### src/rtl/pipe_ctrl.sv
// Pipeline hazard controller: stall/bubble generation for load-use, mispredict, ret and exceptions.
// Optional saturating event counters are built when PIPE_PERF_CNT_EN is defined.
module pipe_ctrl #(
  parameter int CNT_W = 16
) (
  input  logic       clk_i,
  input  logic       rst_i,
  input  logic [3:0] D_icode_i,
  input  logic [3:0] E_icode_i,
  input  logic [3:0] E_dstM_i,
  input  logic [3:0] d_srcA_i,
  input  logic [3:0] d_srcB_i,
  input  logic       e_Cnd_i,
  input  logic [2:0] m_stat_i,
  input  logic [2:0] W_stat_i,
  output logic       F_stall_o,
  output logic       D_stall_o,
  output logic       D_bubble_o,
  output logic       E_bubble_o,
  output logic       M_bubble_o,
  output logic       W_stall_o,
  output logic       halted_o
`ifdef PIPE_PERF_CNT_EN
  ,
  output logic [CNT_W-1:0] lu_cnt_o,
  output logic [CNT_W-1:0] mp_cnt_o,
  output logic [CNT_W-1:0] ret_cnt_o
`endif
);

  localparam logic [3:0] IJXX    = 4'h7;
  localparam logic [3:0] IMRMOVQ = 4'h5;
  localparam logic [3:0] IRET    = 4'h9;
  localparam logic [3:0] IPOPQ   = 4'hB;
  localparam logic [3:0] RNONE   = 4'hF;
  localparam logic [2:0] SAOK    = 3'd1;

  typedef enum logic [1:0] {
    RUN   = 2'd0,
    RET_E = 2'd1,
    RET_M = 2'd2,
    HALT  = 2'd3
  } state_t;

  state_t state_q, state_d;

  logic load_use;
  logic mispred;
  logic exc_m;
  logic exc_w;
  logic ret_busy;
  logic ret_start;

  always_comb begin
    load_use = ((E_icode_i == IMRMOVQ) || (E_icode_i == IPOPQ)) &&
               (E_dstM_i != RNONE) &&
               ((E_dstM_i == d_srcA_i) || (E_dstM_i == d_srcB_i));
    mispred  = (E_icode_i == IJXX) && !e_Cnd_i;
    exc_m    = (m_stat_i != SAOK);
    exc_w    = (W_stat_i != SAOK);
    ret_busy = ((state_q == RUN) && (D_icode_i == IRET)) ||
               (state_q == RET_E) || (state_q == RET_M);
  end

  // A ret held by load-use or squashed by mispredict never starts the RET_E/RET_M walk.
  always_comb begin
    state_d   = state_q;
    ret_start = 1'b0;
    if (exc_w) begin
      state_d = HALT;
    end else begin
      unique case (state_q)
        RUN: begin
          if ((D_icode_i == IRET) && !load_use && !mispred) begin
            state_d   = RET_E;
            ret_start = 1'b1;
          end
        end
        RET_E:   state_d = RET_M;
        RET_M:   state_d = RUN;
        HALT:    state_d = HALT;
        default: state_d = RUN;
      endcase
    end
  end

  always_ff @(posedge clk_i or posedge rst_i) begin
    if (rst_i) begin
      state_q <= RUN;
    end else begin
      state_q <= state_d;
    end
  end

  always_comb begin
    F_stall_o  = load_use || ret_busy;
    D_stall_o  = load_use;
    D_bubble_o = mispred || (ret_busy && !load_use);
    E_bubble_o = mispred || load_use;
    M_bubble_o = exc_m || exc_w;
    W_stall_o  = exc_w;
    halted_o   = 1'b0;
    if (state_q == HALT) begin
      F_stall_o  = 1'b1;
      D_stall_o  = 1'b0;
      D_bubble_o = 1'b1;
      E_bubble_o = 1'b1;
      M_bubble_o = 1'b1;
      W_stall_o  = 1'b1;
      halted_o   = 1'b1;
    end
  end

`ifdef PIPE_PERF_CNT_EN
  logic [CNT_W-1:0] lu_cnt_q;
  logic [CNT_W-1:0] mp_cnt_q;
  logic [CNT_W-1:0] ret_cnt_q;
  logic             cnt_en;

  assign cnt_en = (state_q != HALT);

  // Counters saturate at all-ones rather than wrapping.
  always_ff @(posedge clk_i or posedge rst_i) begin
    if (rst_i) begin
      lu_cnt_q  <= '0;
      mp_cnt_q  <= '0;
      ret_cnt_q <= '0;
    end else if (cnt_en) begin
      if (load_use && (lu_cnt_q != '1)) begin
        lu_cnt_q <= lu_cnt_q + CNT_W'(1);
      end
      if (mispred && (mp_cnt_q != '1)) begin
        mp_cnt_q <= mp_cnt_q + CNT_W'(1);
      end
      if (ret_start && (ret_cnt_q != '1)) begin
        ret_cnt_q <= ret_cnt_q + CNT_W'(1);
      end
    end
  end

  assign lu_cnt_o  = lu_cnt_q;
  assign mp_cnt_o  = mp_cnt_q;
  assign ret_cnt_o = ret_cnt_q;
`endif

endmodule
### config.mk
export PLATFORM = ihp-sg13g2
export DESIGN_NAME = pipe_ctrl
export DESIGN_NICKNAME = d
export VERILOG_FILES = /design/src/rtl/pipe_ctrl.sv
export SDC_FILE = /design/constraint.sdc
export NUM_CORES = 1
export LEC_CHECK = 0
export BUFFER_PORTS_ARGS = -buffer_cell sg13g2_buf_2
export CORE_AREA = 25 25 88 91
export DETAILED_ROUTE_END_ITERATION = 8
export DIE_AREA = 0 0 113 116
export PLACE_DENSITY = 0.44
export RECOVER_POWER = 25
export SETUP_SLACK_MARGIN = 0.1
export SLEW_MARGIN = 20
export SYNTH_ARGS = -nofsm -noshare
export SYNTH_HDL_FRONTEND = slang
export SYNTH_SLANG_ARGS = --single-unit
export TNS_END_PERCENT = 30
### constraint.sdc
create_clock -name clk_i -period 1.21 [get_ports clk_i]
set_input_delay 0.242 -clock clk_i [delete_from_list [all_inputs] [get_ports clk_i]]
set_output_delay 0.242 -clock clk_i [all_outputs]
set_load 0.02 [all_outputs]
# After elaboration in Yosys (flattened, before gate mapping)
# Cells that the tools add are included.
# Widths: inputs -> output; s select.
word_totals:
  memories: 0
  latch_bits: 0
  inputBits: 29
  mem_bits_ro: 0
  ramBits: 0
  regBits: 2
  out_inout_bits: 7
  wordCells: 43
op_classes:
  n_div: 0
  n_mul: 0
  n_lt_le_gt_ge: 0
  n_addsub: 0
  eq_ne: 13
  reduce_logical: 19
  n_mux: 10
  n_shift: 0
  n_bitwise: 0
ops:
  columns: ["operator", "n"]
  rows:
  - ["$eq 4x3->1 const B", 2]
  - ["$eq 4x4->1", 2]
  - ["$eq 4x4->1 const B", 2]
  - ["$logic_or 1x1->1", 8]
  - ["$pmux 2 s4", 1]
  - ["$logic_and 1x1->1", 7]
  - ["$mux 1", 7]
  - ["$ne 3x1->1 const B", 2]
  - ["$eq 2x2->1 const B", 2]
  - ["$mux 2", 2]
  - ["$ne 4x4->1 const B", 1]
  - ["$logic_not 1->1", 3]
  - ["$ne 3x2->1 const B", 1]
  - ["$eq 2x1->1 const B", 1]
  - ["$logic_not 2->1", 1]

# Logic depth before layout (Yosys ltp)
# Gate-level depths: netlist of the first run.
depth:
  word_depth: 10
  mapped_depth: 4
  ltp_nobuf: 4

# Worst setup path after synthesis of the first run
# OpenSTA, ideal clock, no wires.
synth_timing:
  kind: "in2out"
  start: "in E_dstM_i[0]"
  end: "out D_bubble_o"
  setup_slack_ps: 77
  required_time_ps: 968
  n_path_buf: 0
  stages: 4
  t_arrival_ps: 891
  cell_sequence: "xnor2_1 -> nand4_1 -> a221oi_1 -> o21ai_1"
synth_via:
  elab_chain_cells: 7
  elab_cells_between_ends: 10
synth_lines:
  columns: ["item", "line_no", "rtl"]
  rows:
  - ["start, declared", "10", "input logic [3:0] E_dstM_i,"]
  - ["$ne 4x4->1 or $eq 4x4->1 (tied branches)", "56, 57", null]
  - ["$logic_and 1x1->1 or $logic_or 1x1->1 (tied branches)", "55, 57", null]
  - ["$logic_and 1x1->1 *", "56", "(E_dstM_i != RNONE) &&"]
  - ["$logic_not 1->1 *", "98", "D_bubble_o = mispred || (ret_busy && !load_use);"]
  - ["$logic_and 1x1->1 *", "98", null]
  - ["$logic_or 1x1->1 *", "98", null]
  - ["$mux 1 *", "103", "if (state_q == HALT) begin"]
  - ["end, declared", "18", "output logic D_bubble_o,"]
# Every way passes the cells marked *; elsewhere a longest branch is shown, timed or not.

# Final worst setup path of the first run
layout_timing:
  start: "in d_srcA_i[2]"
  end: "out D_stall_o"
layout_via:
  elab_chain_cells: 4
layout_lines:
  columns: ["item", "line_no", "rtl"]
  rows:
  - ["start, declared", "11", "input logic [3:0] d_srcA_i,"]
  - ["$eq 4x4->1", "57", "((E_dstM_i == d_srcA_i) || (E_dstM_i == d_srcB_i));"]
  - ["$logic_or 1x1->1", "57", null]
  - ["$logic_and 1x1->1", "56", null]
  - ["$mux 1", "103", null]
  - ["end, declared", "17", "output logic D_stall_o,"]
# Every way passes these cells.

==> results of run 1 <==
## cells by family (layout without fill, tap and decap cells)
kind of cell | count (synthesis) | in the layout
buffers and inverters | 7 | 48
AO/OA/AOI/OAI | 3 | 3
AND/OR/NAND/NOR | 22 | 22
flip-flops | 2 | 2
XOR/XNOR | 8 | 8
## worst paths after layout
check | end
setup / recovery | D_stall_o
hold / removal | state_q[1]
setup reg to reg | state_q[0]
hold reg to reg | state_q[1]
max in group asynchronous | state_q[0]
min in group asynchronous | state_q[1]
## power by group through the flow
stage	clock network, uW	registers (uW)	logic (uW)
global placement	0	80.5	57.1
floorplan	0	80.5	20.4
global route	86.1	79.8	93.8
CTS	74.8	79.9	76.9
finish	71.6	79.9	87.7
detailed placement	0	80.5	58.2
## routing by layer
layer	track usage	routed length (um)	up-vias	part of all wire
Metal5	0	0	-	0
Metal3	0.0308	735	0	0.34
Metal4	0	0	0	0
Metal2	0.0665	1410	166	0.66
Metal1	-	-	224	-
## repair_timing
action / 4_1_cts / 5_1_grt
endpoints found under the setup margin: 4 / 4
pin swaps: 7 / 4
setup buffers: 0 / 1
gates resized for setup: 9 / 4
## placed cells by master (no fill, tap or decap)
cell and instances:
nor4_1 1, nor2_1 2, nand4_1 4, buf_8 7, nor3_1 1, xnor2_1 8, nand2_1 2, buf_1 2
buf_2 29, nand3_1 2, nand3b_1 1, nor2b_1 2, nand2b_1 4, a221oi_1 1, and2_1 3, o21ai_1 2
inv_1 7, dfrbpq_1 2, buf_16 3
## metrics by stage
stage          setup TNS, ps  hold WS, ps
2_1_floorplan              0          274
3_3_place_gp            -258          291
3_5_place_dp            -227          293
4_1_cts                 -158          294
5_1_grt                 -462          283
6_report               -57.7          297
## worst max-delay path: stages
cell	delay, ps
buf_2	60
xnor2_1	80
nand4_1	130
a221oi_1	170
buf_2	120
and2_1	110
buf_8	80
## cell type report
cell class,instances,area [um2],area share
Clock buffer,3,27.2,0.0255
Inverter,7,38.1,0.0357
Multi-Input combinational cell,33,354,0.331
Sequential cell,2,98.0,0.0917
Timing Repair Buffer,38,552,0.516
==> impl_metrics.yaml, run 1 <==
status:
  status: "finished, violations left"
  violations: "setup timing"
die:
  row_count: 17
  die_h_um: 116
  dieArea_mm2: 0.0131
  taps: 0
  die_x_um: 113
  ioPinCount: 36
  start_util: 0.122
  coreArea_mm2: 0.00401
clock_tree:
  cts.clk_slew.worst_paths_ps: 20
  htreeDepth: 1
  clock_latency_ps: 130
  clockRootBuffer: "buf_2"
  cts.path.max_buffers: 2
  cts_buffers: 3
  cts_tree: "done"
  numClockSinks: 2
  cts_hold_buf: 0
sta:
  timing.final.ws_setup_ps: -25.4
  period_minus_slack_ps: 1240
  drv_slew: 0
  finalHoldViolCount: 0
  max_freq_mhz: 809
  slew_headroom: 0.911
  tightest_slew_ps: 222
  rsz0062_at_grt: "true"
  clock_skew_ps: 0.0778
  drv_fanout: 0
  finalSetupViolations: 4
  finalCritPeriodShare: 1.02
worst_setup_path:
  r2r_cells: 3
  worstSetupPathType: "in -> out"
  reg2reg_setup_slack_ps: 590
  startpoint: "d_srcA_i[2]"
  cp_max_fo: 5
  start_kind: "input port"
  worst_ep_required_time_ps: 970
  cp-end-kind: "output port"
  r2r-start: "state_q[0]"
  crit_arrival_ps: 990
place:
  gp_congestion: 0.512
  dp_slack_ps: -63.1
  dp_hpwl_um: 1920
  dp.cells: 79
  place_area_um2: 824
  port_buffers: 35
finish:
  final_cell_area_mm2: 0.00107
  reg_top3: "state_q x2"
  area_delta_synth_final_pct: 118
  fin_cells: 83
  largest_reg_flops: 2
  nFillCells: 292
  nNetsFinal: 114
  drive_gt1_frac: 0.470
  n_antenna_cell: 0
  largest-register: "state_q"
  fin_util: 0.267
pwr:
  pwr-share-seq: 0.334
  clkPwrFrac: 0.299
  peakVddDrop_mv: 0.298
  finalPower_uw: 239
  sw_frac_of_total: 0.190
  p_int_uw: 194
  p_comb_frac: 0.366
  cellPowerDensity_mw_per_mm2: 224
  switchingPower_uw: 45.4
  p_leak_uw: 0.190
drt:
  detail-route-antenna-nets: 0
  detail_route.iter0.violations: 15
  dr.pass1.iters: 2
  drc_errors: 0
  dr_total_vias: 390
  via_per_inst: 4.70
  post_drt_wl_per_cell_um: 25.8
  routed_wl_um: 2140
yosys:
  synthMuxAreaShare: 0
  synthCells: 42
  yosys.area.top_type_share: 0.237
  ys_ff_latch: 2
  yosysWarnings: 1
  yosysMostFrequentCell: "xnor2_1"
  ys_top_cells_by_area: "xnor2_1 (24%), dfrbpq_1 (20%), nand4_1 (8.9%)"
  synth-main-ff-cell: "dfrbpq_1"
  synth_xor_area_frac: 0.237
  synth.distinct_cells: 15
  syn_nets: 71
  synth-simple-area-share: 0.419
  synth_common_cells: "xnor2_1 (8), inv_1 (7), nand2b_1 (4), nand4_1 (4), and2_1 (3)"
  avgSynthCellArea_um2: 11.7
  syn-cell-area_um2: 490
  synth_top_area_cell: "xnor2_1"
  ys_seq_area_frac: 0.200
  synth_comb_area_leader: "simple AND/OR/NAND/NOR gates"
  synth-compound-area-share: 0.0667
global_routing:
  grt_max_degree: 6
  grt_pass1_wl_um: 3090
  track_usage: 0.0234
  overflow: 0
  grt_pass1_vias: 401
  antenna_found_initial: 0
job:
  maxCapViolations: 0
worst_hold_path:
  min_path_type: "in -> reg"
  hold_start: "W_stat_i[1]"
  worst_hold_path.num_cells: 3
Note: power is estimated with default switching activity, not from simulation.
==> run 2: changes to the inputs <==
--- a/config.mk
+++ b/config.mk
@@ -6,10 +6,12 @@
 export NUM_CORES = 1
 export LEC_CHECK = 0
 export BUFFER_PORTS_ARGS = -buffer_cell sg13g2_buf_2
+export CELL_PAD_IN_SITES_DETAIL_PLACEMENT = 0
+export CELL_PAD_IN_SITES_GLOBAL_PLACEMENT = 1
 export CORE_AREA = 25 25 88 91
 export DETAILED_ROUTE_END_ITERATION = 8
 export DIE_AREA = 0 0 113 116
-export PLACE_DENSITY = 0.44
+export PLACE_DENSITY = 0.58
 export RECOVER_POWER = 25
 export SETUP_SLACK_MARGIN = 0.1
 export SLEW_MARGIN = 20
==> run 2 against run 1 <==
The run still ends with setup timing unresolved. Die area unchanged. Sequential power barely moved. Combinational power fell by 5.2%. Cell count up 7.2%. Via count down 1.3%. Critical path depth unchanged. Core utilization shrank 0.18 points. Critical path type unchanged. Critical endpoint unchanged.
==> impl_metrics.yaml, run 2 (synthesis results as in run 1) <==
finish:
  n_antenna_cell: 0
  fin_util: 0.265
  final_common_cell: "buf_2"
  multi_input_area_um2: 354
  largest_reg_flops: 2
  register_area_um2: 98.0
  drive_gt1_frac: 0.438
  final_cell_area_mm2: 0.00106
  largest-register: "state_q"
  area_delta_synth_final_pct: 117
  nFillCells: 292
  fin_cells: 89
  reg_top3: "state_q x2"
  final_cell_mix: "buf_2 (31), xnor2_1 (8), buf_1 (8), inv_1 (7), buf_8 (6)"
  nNetsFinal: 120
die:
  row_count: 17
  die_x_um: 113
  taps: 0
  die_h_um: 116
  ioPinCount: 36
  coreArea_mm2: 0.00401
  dieArea_mm2: 0.0131
  start_util: 0.122
sta:
  slew_headroom: 0.912
  clock_skew_ps: 0.286
  drv_slew: 0
  max_freq_mhz: 812
  period_minus_slack_ps: 1230
  tightest_slew_ps: 220
  finalSetupViolations: 3
  finalHoldViolCount: 0
  drv_fanout: 0
  finalCritPeriodShare: 1.02
  rsz0062_at_grt: "true"
  timing.final.ws_setup_ps: -22.0
global_routing:
  grt_util_metal4: 0
  track_usage: 0.0243
  use_metal2: 0.0626
  metal3_usage: 0.0370
  overflow: 0
  antenna_found_initial: 0
  top_usage_layer: "Metal2"
  grt_pass1_wl_um: 3250
  grt_max_degree: 6
  grt_pass1_vias: 460
place:
  port_buffers: 35
  gp_congestion: 0.524
  dp.cells: 84
  dp_hpwl_um: 1930
  dp_slack_ps: -62.4
  place_area_um2: 860
worst_setup_path:
  worst_ep_required_time_ps: 970
  r2r_cells: 3
  reg2reg_setup_slack_ps: 620
  cp_max_fo: 5
  startpoint: "d_srcA_i[1]"
  r2r_end: "state_q[0]"
  cp-end-kind: "output port"
  r2r-start: "state_q[0]"
  crit_arrival_ps: 990
  start_kind: "input port"
  worstSetupPathType: "in -> out"
worst_hold_path:
  min_path_type: "reg -> reg"
  worst_hold_path.num_cells: 1
  hold_start: "state_q[0]"
  holdPathEnd: "state_q[1]"
pwr:
  cellPowerDensity_mw_per_mm2: 222
  p_leak_uw: 0.191
  peakVddDrop_mv: 0.548
drt:
  post_drt_wl_per_cell_um: 24.9
  drt-metal2-wl_um: 1270
  metal3WireLength_um: 946
  detail-route-antenna-nets: 0
  via_per_inst: 4.33
  routed_wl_um: 2210
  dr_total_vias: 385
  metal4_length_um: 0
  drc_errors: 0
  detail_route.iter0.violations: 19
  dr.pass1.iters: 3
job:
  maxCapViolations: 0
clock_tree:
  clock_latency_ps: 130
  htreeDepth: 1
  numClockSinks: 2
  cts_tree: "done"
  cts.path.max_buffers: 2
  cts_buffers: 3
  clockRootBuffer: "buf_2"
  cts.clk_slew.worst_paths_ps: 20
status:
  violations: "setup timing"
  status: "finished, violations left"
run 2: cell count changes in the layout (fill, tap and decap cells not counted), sizes merged:
cell,delta
buf,+6
run 2: timing repair:
action                     4_1_cts  5_1_grt
pin swaps                        7        4
gates resized for setup          9        1
setup buffers                    1        1
setup endpoints to repair        4        5
hold buffers                     0        0
run 2: report_power, final:
group          switching, uW  internal, uW
Clock                   24.0          48.0
Combinational           22.6          60.4
Sequential                 0          79.9
Total                   46.6           188
run 2: critical path: stages:
cell and delay [ps]:
buf_2 60, xnor2_1 80, nand4_1 120, a221oi_1 180, buf_2 130, and2_1 100, buf_8 80
run 2: routing by layer:
layer / up-vias / share of wire
Metal1: 236 / -
Metal2: 149 / 0.57
Metal3: 0 / 0.43
Metal4: 0 / 0
Metal5: - / 0
run 2: worst max path at each step:
stage                  to  slack, ps  cells past startpoint
2_1_floorplan  D_bubble_o         90                      4
3_3_place_gp    D_stall_o        -50                      7
3_5_place_dp    D_stall_o        -60                      7
4_1_cts         D_stall_o        -30                      7
5_1_grt         D_stall_o       -130                      7
6_report        D_stall_o        -20                      7
run 2: layout make-up:
| class | instances | share of cell area |
|---|---|---|
| Clock buffer | 3 | 0.0256 |
| Inverter | 7 | 0.0359 |
| Multi-Input combinational cell | 33 | 0.333 |
| Sequential cell | 2 | 0.0923 |
| Timing Repair Buffer | 44 | 0.513 |
run 2: metrics by stage:
stage	hold slack, ps	power (uW)	setup TNS [ps]
2_1_floorplan	274	101	0
3_3_place_gp	288	141	-147
3_5_place_dp	291	142	-216
4_1_cts	295	234	-75.3
5_1_grt	299	247	-498
6_report	293	235	-49.2
